## config.mk

```make
export PLATFORM = asap7
export DESIGN_NAME = booth_mult_arbiter
export DESIGN_NICKNAME = d
export VERILOG_FILES = /design/src/rtl/booth_pkg.sv /design/src/rtl/rr_arbiter.sv /design/src/rtl/booth_mult_arbiter.sv
export SDC_FILE = /design/constraint.sdc
export NUM_CORES = 1
export LEC_CHECK = 0
export BUFFER_PORTS_ARGS = -buffer_cell BUFx2_ASAP7_75t_R
export CAP_MARGIN = 20
export CORE_ASPECT_RATIO = 1.75
export CORE_UTILIZATION = 40
export CORNER = BC
export DETAILED_ROUTE_END_ITERATION = 10
export PLACE_DENSITY = 0.67
export SLEW_MARGIN = 20
export SYNTH_ARGS = -nofsm -noshare
export SYNTH_HDL_FRONTEND = slang
export SYNTH_SLANG_ARGS = --single-unit
```

## constraint.sdc

```tcl
# times in ps, capacitances in fF
create_clock -name i_clk -period 550 [get_ports i_clk]
set_clock_uncertainty 20 [all_clocks]
set_input_delay 110 -clock i_clk [delete_from_list [all_inputs] [get_ports i_clk]]
set_output_delay 110 -clock i_clk [all_outputs]
set_load 2 [all_outputs]
```

## src/rtl/booth_pkg.sv

```systemverilog
// Shared types and defaults for the Booth multiplier request scheduler.
package booth_pkg;

  localparam int DEF_N_REQ   = 4;
  localparam int DEF_WIDTH   = 8;
  localparam int DEF_TIMEOUT = 64;

  typedef enum logic [1:0] {
    IDLE,
    ISSUE,
    WAIT,
    RESP
  } state_t;

  function automatic int id_width(input int n);
    return (n <= 2) ? 1 : $clog2(n);
  endfunction

  function automatic int cnt_width(input int t);
    return $clog2(t + 1);
  endfunction

endpackage

```

## src/rtl/rr_arbiter.sv

```systemverilog
// Combinational round-robin pick: first set request at or above i_ptr, wrapping.
module rr_arbiter #(
  parameter int N_REQ = 4,
  parameter int ID_W  = 2
) (
  input  logic [N_REQ-1:0] i_req,
  input  logic [ID_W-1:0]  i_ptr,
  output logic             o_grant_valid,
  output logic [ID_W-1:0]  o_grant_id
);

  logic [2*N_REQ-1:0] w_dbl;
  logic [N_REQ-1:0]   w_rot;
  logic [ID_W-1:0]    w_off;
  logic [ID_W:0]      w_sum;

  // Rotating a doubled copy puts requester (ptr+k) mod N_REQ at bit k.
  assign w_dbl = {i_req, i_req} >> i_ptr;
  assign w_rot = w_dbl[N_REQ-1:0];

  always_comb begin
    w_off = '0;
    for (int k = N_REQ - 1; k >= 0; k--) begin
      if (w_rot[k]) w_off = ID_W'(k);
    end
  end

  assign w_sum         = {1'b0, i_ptr} + {1'b0, w_off};
  assign o_grant_id    = (w_sum >= (ID_W+1)'(N_REQ)) ? ID_W'(w_sum - (ID_W+1)'(N_REQ))
                                                     : w_sum[ID_W-1:0];
  assign o_grant_valid = |i_req;

endmodule

```

## src/rtl/booth_mult_arbiter.sv

```systemverilog
// Round-robin front end sharing one sequential Booth multiplier among N_REQ clients.
// Latches operands at grant, runs the core under a watchdog, returns product and id.
module booth_mult_arbiter
  import booth_pkg::*;
#(
  parameter int  N_REQ   = DEF_N_REQ,
  parameter int  WIDTH   = DEF_WIDTH,
  parameter int  TIMEOUT = DEF_TIMEOUT,
  localparam int ID_W    = id_width(N_REQ),
  localparam int CNT_W   = cnt_width(TIMEOUT)
) (
  input  logic                   i_clk,
  input  logic                   i_rst,
  input  logic [N_REQ-1:0]       i_req_valid,
  output logic [N_REQ-1:0]       o_req_ready,
  input  logic [N_REQ*WIDTH-1:0] i_req_a,
  input  logic [N_REQ*WIDTH-1:0] i_req_b,
  output logic                   o_mul_start,
  output logic [WIDTH-1:0]       o_mul_a,
  output logic [WIDTH-1:0]       o_mul_b,
  input  logic                   i_mul_done,
  input  logic [2*WIDTH-1:0]     i_mul_product,
  output logic                   o_rsp_valid,
  input  logic                   i_rsp_ready,
  output logic [ID_W-1:0]        o_rsp_id,
  output logic [2*WIDTH-1:0]     o_rsp_product,
  output logic                   o_rsp_err,
  output logic                   o_busy
);

  state_t             r_state;
  state_t             w_state_next;
  logic [ID_W-1:0]    r_rr_ptr;
  logic [ID_W-1:0]    r_grant_id;
  logic [WIDTH-1:0]   r_mul_a;
  logic [WIDTH-1:0]   r_mul_b;
  logic [2*WIDTH-1:0] r_rsp_product;
  logic               r_rsp_err;
  logic [CNT_W-1:0]   r_wd_cnt;

  logic               w_grant_valid;
  logic [ID_W-1:0]    w_grant_id;
  logic [N_REQ-1:0]   w_grant_onehot;
  logic               w_wd_expire;
  logic [WIDTH-1:0]   w_req_a [N_REQ];
  logic [WIDTH-1:0]   w_req_b [N_REQ];

  generate
    for (genvar gi = 0; gi < N_REQ; gi++) begin : g_unpack
      assign w_req_a[gi] = i_req_a[gi*WIDTH +: WIDTH];
      assign w_req_b[gi] = i_req_b[gi*WIDTH +: WIDTH];
    end
  endgenerate

  rr_arbiter #(
    .N_REQ (N_REQ),
    .ID_W  (ID_W)
  ) u_rr_arbiter (
    .i_req         (i_req_valid),
    .i_ptr         (r_rr_ptr),
    .o_grant_valid (w_grant_valid),
    .o_grant_id    (w_grant_id)
  );

  assign w_grant_onehot = N_REQ'(1) << w_grant_id;
  // Expiry fires on the last WAIT cycle, so the count lands on TIMEOUT-1 (needs TIMEOUT >= 2).
  assign w_wd_expire    = (r_wd_cnt == CNT_W'(TIMEOUT - 2));

  always_comb begin
    w_state_next = r_state;
    o_req_ready  = '0;
    case (r_state)
      IDLE: begin
        if (w_grant_valid) begin
          w_state_next = ISSUE;
          if (!i_rst) o_req_ready = w_grant_onehot;
        end
      end
      ISSUE: w_state_next = WAIT;
      WAIT:  if (i_mul_done || w_wd_expire) w_state_next = RESP;
      RESP:  if (i_rsp_ready) w_state_next = IDLE;
      default: w_state_next = IDLE;
    endcase
  end

  always_ff @(posedge i_clk or posedge i_rst) begin
    if (i_rst) begin
      r_state       <= IDLE;
      r_rr_ptr      <= '0;
      r_grant_id    <= '0;
      r_mul_a       <= '0;
      r_mul_b       <= '0;
      r_rsp_product <= '0;
      r_rsp_err     <= 1'b0;
      r_wd_cnt      <= '0;
    end else begin
      r_state <= w_state_next;
      case (r_state)
        IDLE: begin
          if (w_grant_valid) begin
            r_mul_a    <= w_req_a[w_grant_id];
            r_mul_b    <= w_req_b[w_grant_id];
            r_grant_id <= w_grant_id;
          end
        end
        ISSUE: r_wd_cnt <= '0;
        WAIT: begin
          // A done arriving with the watchdog expiry still counts as success.
          if (i_mul_done) begin
            r_rsp_product <= i_mul_product;
            r_rsp_err     <= 1'b0;
          end else begin
            r_wd_cnt <= r_wd_cnt + 1'b1;
            if (w_wd_expire) begin
              r_rsp_product <= '0;
              r_rsp_err     <= 1'b1;
            end
          end
        end
        RESP: begin
          if (i_rsp_ready)
            r_rr_ptr <= (r_grant_id == ID_W'(N_REQ - 1)) ? '0 : r_grant_id + 1'b1;
        end
        default: ;
      endcase
    end
  end

  assign o_mul_start   = (r_state == ISSUE);
  assign o_mul_a       = r_mul_a;
  assign o_mul_b       = r_mul_b;
  assign o_rsp_valid   = (r_state == RESP);
  assign o_rsp_id      = r_grant_id;
  assign o_rsp_product = r_rsp_product;
  assign o_rsp_err     = r_rsp_err;
  assign o_busy        = (r_state != IDLE);

endmodule

```

=== Word-level counts from Yosys, hierarchy flattened ===
Cells that the tools add are included.

* Output and inout port bits: 42
* Bits of input ports: 88
* Flip-flop bits (word level): 46

* $add $sub $neg: 4
* Muxes and demuxes: 25
* Bitwise logic cells: 1
* Reduce and logical (&&, ||, !) cells: 11
* $lt $le $gt $ge: 2
* Eq/ne operators: 9
* Shift operators: 2

{| class="wikitable"
|+ Operators with widths
! cell !! count
|-
| $bmux 8 s2 || 2
|-
| $mux 16 || 2
|-
| $mux 8 || 4
|-
| $mux 2 || 9
|-
| $pmux 7 s2 || 1
|-
| $mux 4 || 3
|-
| $pmux 2 s4 || 1
|-
| $reduce_and 2->1 || 4
|-
| $shr 8x2->4 || 1
|-
| $add 7x1->7 const B || 1
|-
| $eq 7x6->1 const B || 1
|-
| $mux 7 || 1
|-
| $eq 2x2->1 const B || 3
|-
| $ge 3x3->1 const B || 2
|-
| $reduce_bool 2->1 || 3
|-
| $ne 2x1->1 const B || 2
|-
| $ne 2x2->1 const B || 2
|-
| $reduce_or 4->1 || 1
|-
| $shl 1x2->4 const A || 1
|-
| $add 2x2->3 || 1
|-
| $not 2->3 || 1
|-
| $reduce_and 3->1 || 1
|-
| $add 2x1->2 const B || 1
|-
| $eq 2x1->1 const B || 1
|-
| other kinds (4) || 5
|}

=== Longest topological paths before layout ===
Gate-level depths: netlist of the first run.

* Depth after elaboration: 12
* Mapped depth: 9
* Mapped depth without buffers: 6

=== Hierarchy ===
Synthesis of the first run repeated with hierarchy kept, for this count alone.

* Cells, all modules: 305
* Area total of the unflattened synthesis: 41.961 µm²

{| class="wikitable"
|+ By module, submodules not included
! module !! instances !! area each (µm²) !! cells an instance
|-
| booth_mult_arbiter || 1 || 40.241 || 288
|-
| rr_arbiter || 1 || 1.720 || 17
|}

=== Worst setup path after synthesis of the first run ===
Ideal clock, no wire load.

* Kind: input to output
* Start: in i_rst
* End: out o_req_ready[1]
* Data arrival time: 262.0 ps
* Slack: 158.0 ps
* Path buffers: 0
* Cell stages on the path: 2
* Cell sequence: INVx1 -> AND4x1

* Cells in the longest elaborated chain, start to end: 3

{| class="wikitable"
|+ Ends and longest elaborated chain
! item !! line !! text
|-
| from (decl) || booth_mult_arbiter.sv:13 || <nowiki>input logic i_rst,</nowiki>
|-
| $mux 4 || booth_mult_arbiter.sv:76 || <nowiki>if (!i_rst) o_req_ready = w_grant_onehot;</nowiki>
|-
| $mux 4 || booth_mult_arbiter.sv:74 || <nowiki>if (w_grant_valid) begin</nowiki>
|-
| $mux 4 || booth_mult_arbiter.sv:72 || <nowiki>case (r_state)</nowiki>
|-
| to (decl) || booth_mult_arbiter.sv:15 || <nowiki>output logic [N_REQ-1:0] o_req_ready,</nowiki>
|}

Every way passes these cells.

=== Worst setup path after layout of the first run ===
* Start: in i_req_valid[1]
* End: out o_req_ready[3]

* Cells in the longest elaborated chain, start to end: 12

{| class="wikitable"
|+ Ends and longest elaborated chain
! item !! line !! text
|-
| from (decl) || booth_mult_arbiter.sv:14 || <nowiki>input logic [N_REQ-1:0] i_req_valid,</nowiki>
|-
| $shr 8x2->4 || rr_arbiter.sv:18 || <nowiki>assign w_dbl = {i_req, i_req} >> i_ptr;</nowiki>
|-
| $mux 2 (4 in series) || rr_arbiter.sv:24 || <nowiki>if (w_rot[k]) w_off = ID_W'(k);</nowiki>
|-
| $add 2x2->3 || rr_arbiter.sv:28 || <nowiki>assign w_sum = {1'b0, i_ptr} + {1'b0, w_off};</nowiki>
|-
| $ge 3x3->1 / $sub 2x1->2 (equally long branches) || rr_arbiter.sv:29 || <nowiki>assign o_grant_id = (w_sum >= (ID_W+1)'(N_REQ)) ? ID_W'(w_sum - (ID_W+1)'(N_REQ))</nowiki>
|-
| $mux 2 || rr_arbiter.sv:29 ||
|-
| $shl 1x2->4 || booth_mult_arbiter.sv:65 || <nowiki>assign w_grant_onehot = N_REQ'(1) << w_grant_id;</nowiki>
|-
| $mux 4 || booth_mult_arbiter.sv:76 ||
|-
| $mux 4 * || booth_mult_arbiter.sv:74 ||
|-
| $mux 4 * || booth_mult_arbiter.sv:72 ||
|}

Every way passes the cells marked *; elsewhere a longest branch is shown, timed or not.

==> results of run 1 <==
[registers in the layout, indices dropped and copies added (netlist names)]
name / count
o_mul_a: 8
o_mul_b: 8
o_rsp_err: 1
o_rsp_id: 2
o_rsp_product: 16
r_rr_ptr: 2
r_state: 2
r_wd_cnt: 7
[worst reg2reg max path, stage by stage (launching register included)]
cell and delay [ps]:
DFFASRHQNx1 63, OR3x1 28, OA211x2 28, AOI21x1 42, NOR2x2 46, OA21x2 27, OR3x2 24
[routing by layer]
metal  GRT usage, %  wire length, um  share of wire [%]  vias to the layer above
M7                0                0                  0                        -
M6                0                0                  0                        0
M5             3.19               68                6.8                        0
M4             3.86              105                 10                       56
M3             16.4              486                 48                      223
M2             15.1              343                 34                     1874
M1                -                -                  -                     1422
[power by group]
part	leakage, nW	total (W)	internal (W)	switching, W
registers	5.19	0.000244	0.000195	0.0000485
clock network	0.837	0.0000864	0.0000464	0.0000400
logic	24.9	0.000392	0.000200	0.000192
[cells by family after synthesis]
kind of cell,after synthesis,share of synthesized area (%)
simple gates,135,27.4
compound gates,86,22.6
buf+inv,74,9.57
flops,46,39.3
xor+xnor,3,1.08
other cells,1,0.0986
[cell usage in the layout (no fill, tap or decap), types with 16 or more instances in the layout]
master | synthesis | layout
OA211x2 | 18 | 18
TIEHIx1 | 1 | 46
NOR2x1 | 21 | 21
OA21x2 | 21 | 21
OR3x1 | 16 | 16
INVx1 | 50 | 50
BUFx2 | 14 | 129
AO22x1 | 20 | 20
DFFASRHQNx1 | 46 | 46
AND2x2 | 68 | 68
[stage by stage]
stage / instances / setup WS [ps]
final: 609 / 133
after global routing: 609 / 127
after CTS: 609 / 135
after detailed placement: 602 / 135
after global placement: 602 / 137
after floorplan: 390 / 158
[path summary, 6_finish.rpt]
kind / start / to / slack [ps]
max: i_req_valid[1] / o_req_ready[3] / 133
min: o_rsp_err$_DFFE_PP0P_ / o_rsp_err$_DFFE_PP0P_ / 20
max reg2reg: r_rr_ptr[1]$_DFFE_PP0P_ / o_mul_b[3]$_DFFE_PP0P_ / 268
min reg2reg: o_rsp_err$_DFFE_PP0P_ / o_rsp_err$_DFFE_PP0P_ / 20
max in group asynchronous: i_rst / o_mul_a[5]$_DFFE_PP0P_ / 396
min in group asynchronous: i_rst / o_mul_a[3]$_DFFE_PP0P_ / 82
[final cells by class]
type | count | area [um2] | share of cell area, %
flip-flops and latches | 46 | 17.4 | 30.1
inverters | 53 | 2.38 | 4.10
clock buffers | 7 | 0.977 | 1.68
well taps | 102 | 2.97 | 5.13
multi-input cells | 224 | 22.6 | 39.0
tie cells | 46 | 2.01 | 3.47
repair buffers | 131 | 9.58 | 16.5
==> impl_metrics.py, run 1 <==
metrics = {
    "sta": {
        "period_needed_ps": 417,
        "slew_viol_final": 0,
        "slew_headroom_pct": 64.6,
        "post-route-period-util_pct": 75.8,
        "holdWs_ps": 20.5,
        "worst_pin_slew_ps": 113,
        "hold_violations": 0,
        "fmax_mhz": 2400,
        "final-setup-viol-count": 0,
        "rsz0062_at_grt": "no",
        "tns_ps": 0,
    },
    "placement": {
        "place_congestion": 0.547,
        "dpl_cell_area_um2": 57.0,
        "dp_hpwl_um": 786,
        "io_buffer_count": 129,
    },
    "critical_path": {
        "cp_common_cell": "BUFx2",
        "rr_worst_depth": 6,
        "crit_cells": 7,
        "slowest_stage": "AO222x2",
        "critPathArrivalTime_ps": 287,
        "path_max_fanout": 34,
        "worst-path-buf-inv": 2,
        "cp_top_family": "compound AO/OA/AOI/OAI gates",
        "cp-start-kind": "input port",
        "worstSetupPathType": "in -> out",
        "path_cells": "BUFx2 -> NAND2x1 -> AO22x1 -> AO222x2 -> OR3x1 -> NOR2x1 -> BUFx2",
        "slowest_delay_ps": 59,
        "end_kind": "primary output",
        "crit_required_ps": 420,
    },
    "final_layout": {
        "n_antenna_cell": 0,
        "utilization_pct": 53.4,
        "drive_gt1_share_pct": 52.3,
        "fillers": 641,
        "area_growth_pct": 30.7,
        "finalNetCount": 595,
        "stdcell_area_um2": 58.0,
    },
    "route": {
        "drtAntennaViolNets": 0,
        "drc": 0,
        "dr.pass1.iters": 3,
        "vias": 3575,
        "vias_per_cell": 5.87,
        "wl_per_cell_um": 1.65,
        "wl_mm": 1.00,
        "first_iter_violations": 84,
    },
    "yosys": {
        "synth_top_area_share_pct": 39.3,
        "yosys-top-cells-area": "DFFASRHQNx1 (39%), AND2x2 (13%), AO22x1 (5.9%)",
        "post_synth.cell_area_avg_um2": 0.129,
        "ys_warn_count": 1,
        "async_reset_ff_share_pct": 100,
        "syn_area_um2": 44.4,
        "syn-instance-count": 345,
        "yosys.area.top_type": "DFFASRHQNx1",
        "synth_flop_cell": "DFFASRHQNx1",
        "ys_types": 31,
        "ys_ff_latch": 46,
        "synth.most_common_cell": "AND2x2",
        "yosysSeqAreaShare_pct": 39.3,
        "synthTopCellsByCount": "AND2x2 (68), INVx1 (50), DFFASRHQNx1 (46)",
    },
    "clocking": {
        "holdBufCountCts": 0,
        "cts_sinks": 46,
        "cts_setup_buffers": 0,
        "clock_latency_ps": 43,
        "cts_made_buffers": 5,
        "cts_root_buf": "BUFx4",
        "ctsResizeCount": 0,
        "cts_tree": "done",
        "cts_buffer_depth": 2,
        "path_clk_slew_ps": 20,
        "h-tree-depth": 2,
    },
    "power_and_ir_drop": {
        "power.density_nw_per_um2": 12500,
        "p_leak_nw": 30.9,
        "ir_drop_mv": 3.02,
        "power_w": 0.000722,
    },
    "die": {
        "io_pins": 130,
        "die_w_um": 9.96,
        "die_area_um2": 159,
        "start_util_pct": 40.9,
        "core_area_um2": 109,
        "die_h_um": 15.9,
        "rows": 51,
    },
    "run_status": {
        "status": "completed",
    },
    "global_routing": {
        "overflow": 0,
        "globalRouteTotalUtil_pct": 7.89,
        "grt_max_degree": 47,
        "grt_pass1_wl_mm": 1.62,
        "grt_pass1_vias": 3561,
    },
    "hold_path": {
        "hold_path.class": "reg -> reg",
        "whs_path_depth": 1,
    },
    "job": {
        "drv_cap": 0,
    },
}
Power figures use the tool's default switching activity.
==> run 2, diff against run 1 <==
- clock period: 550 -> 390 ps (I/O delays scaled with it)
==> run 2 against run 1 <==
Compared with the run above: final cell count is 0.82% higher; register-to-register slack worse by 160 ps; clock power is 35% higher; first-iteration DRC count is 2.4% lower; sequential cell count stayed put; power is 41% higher; sequential share of layout area is 0.16 points lower; clock-buffer cell count is 1 lower; non-clock buffer count is 4 higher; die area stayed put; critical endpoint unchanged; largest cell class unchanged; highest routed layer unchanged.
==> impl_metrics.py, run 2 (synthesized netlist as in run 1, its figures left out) <==
metrics = {
    "run_status": {
        "status": "completed",
    },
    "final_layout": {
        "n_antenna_cell": 0,
        "multi_input_area_um2": 22.6,
        "layout.area.seq_um2": 17.4,
        "drive_gt1_share_pct": 52.7,
        "largest_reg_flops": 16,
        "finalNetCount": 599,
        "layout_common_cells": "BUFx2 (129), AND2x2 (68), INVx1 (50), DFFASRHQNx1 (46), TIEHIx1 (46)",
        "layout_commonest_cell": "BUFx2",
        "area_growth_pct": 31.4,
        "utilization_pct": 53.7,
        "fillers": 657,
    },
    "critical_path": {
        "crit_cells": 6,
        "cp-start-kind": "register",
        "path_cells": "INVx2 -> AO22x1 -> AO222x2 -> OR3x1 -> NOR2x1 -> BUFx2",
        "crit_required_ps": 292,
        "worstSetupPathType": "reg -> out",
        "r2r_end": "o_mul_b[3]$_DFFE_PP0P_",
        "rr_worst_depth": 7,
        "critPathArrivalTime_ps": 242,
        "slowest_delay_ps": 63,
        "rrSetupSlack_ps": 111,
        "crit-reg2reg-launch": "r_rr_ptr[1]$_DFFE_PP0P_",
        "worst-path-buf-inv": 2,
        "end_kind": "primary output",
        "cp-endpoint": "o_req_ready[3]",
        "slowest_stage": "DFFASRHQNx1",
        "cp_top_family": "compound AO/OA/AOI/OAI gates",
        "path_max_fanout": 11,
        "critPathLaunch": "r_rr_ptr[1]$_DFFE_PP0P_",
    },
    "power_and_ir_drop": {
        "ir_drop_mv": 4.02,
        "p_leak_nw": 31.1,
        "power.density_nw_per_um2": 17500,
        "power_w": 0.00102,
    },
    "clocking": {
        "h-tree-depth": 2,
        "path_clk_slew_ps": 21,
        "cts_root_buf": "BUFx4",
        "cts_setup_buffers": 0,
        "cts_sinks": 46,
        "cts_made_buffers": 5,
        "cts_tree": "done",
        "clock_latency_ps": 44,
        "cts_buffer_depth": 2,
        "holdBufCountCts": 0,
        "ctsResizeCount": 0,
    },
    "sta": {
        "tns_ps": 0,
        "post-route-period-util_pct": 87.3,
        "slew_viol_final": 0,
        "final-setup-viol-count": 0,
        "worst_pin_slew_ps": 113,
        "fmax_mhz": 2940,
        "slew_headroom_pct": 64.6,
        "hold_violations": 0,
        "rsz0062_at_grt": "no",
        "period_needed_ps": 340,
    },
    "die": {
        "start_util_pct": 40.9,
        "rows": 51,
        "core_area_um2": 109,
        "die_h_um": 15.9,
        "io_pins": 130,
        "die_area_um2": 159,
        "die_w_um": 9.96,
    },
    "global_routing": {
        "m4_usage_pct": 3.55,
        "m3_usage_pct": 17.7,
        "grt_pass1_vias": 3624,
        "grt_max_degree": 47,
        "globalRouteTotalUtil_pct": 8.10,
        "overflow": 0,
        "grt_pass1_wl_mm": 1.65,
        "m2_usage_pct": 14.7,
        "top_usage_layer": "M3",
    },
    "route": {
        "vias": 3606,
        "first_iter_violations": 82,
        "vias_per_cell": 5.87,
        "drtAntennaViolNets": 0,
        "wl_per_cell_um": 1.69,
        "drc": 0,
        "wl_mm": 1.04,
        "dr.pass1.iters": 3,
    },
    "job": {
        "drv_cap": 0,
    },
    "hold_path": {
        "hold_path.class": "reg -> reg",
        "whs_path_depth": 1,
        "min_from": "o_rsp_err$_DFFE_PP0P_",
    },
    "placement": {
        "place_congestion": 0.539,
        "dp_hpwl_um": 816,
        "io_buffer_count": 129,
    },
}
run 2: layer usage:
metal	vias to the layer above	wire length (um)
M7	-	0
M5	0	71
M3	241	518
M2	1876	339
M1	1431	-
M6	0	0
M4	58	107
run 2: worst register-to-register path, delay by kind of cell (launching register included):
family	cells	stage delay, ps
flip-flops	1	63
AND/OR/NAND/NOR	2	55
AO/OA/AOI/OAI	3	86
buffers and inverters	2	51
run 2: layout make-up:
type	count	share of cell area, %
Clock inverter	2	0.325
Clock buffer	6	1.28
Sequential cell	46	29.9
Multi-Input combinational cell	224	38.8
Tie cell	46	3.45
Inverter	53	4.08
Tap cell	102	5.10
Timing Repair Buffer	135	17.0
run 2: worst min path at each step:
stage / endpoint / slack [ps]
after global routing: o_rsp_err$_DFFE_PP0P_ / 23
after CTS: o_rsp_err$_DFFE_PP0P_ / 21
after floorplan: o_rsp_err$_DFFE_PP0P_ / 18
final: o_rsp_err$_DFFE_PP0P_ / 21
after global placement: o_rsp_err$_DFFE_PP0P_ / 20
after detailed placement: o_rsp_err$_DFFE_PP0P_ / 21
run 2: report_power, final:
| group | leakage (nW) | internal [W] | switching (W) |
|---|---|---|---|
| registers | 5.19 | 0.000275 | 0.0000679 |
| clock network | 0.756 | 0.0000520 | 0.0000648 |
| logic | 25.2 | 0.000286 | 0.000273 |
| total | 31.1 | 0.000613 | 0.000405 |
run 2: per-stage QoR:
stage,instance area (um2),std cells,setup WS [ps],hold WS (ps)
floorplan,46.3,390,62.0,18.2
global placement,57.4,606,66.5,19.8
detailed placement,57.4,606,65.9,21.0
CTS,58.3,614,50.1,21.1
global route,58.3,614,39.3,22.5
finish,58.3,614,49.5,21.3
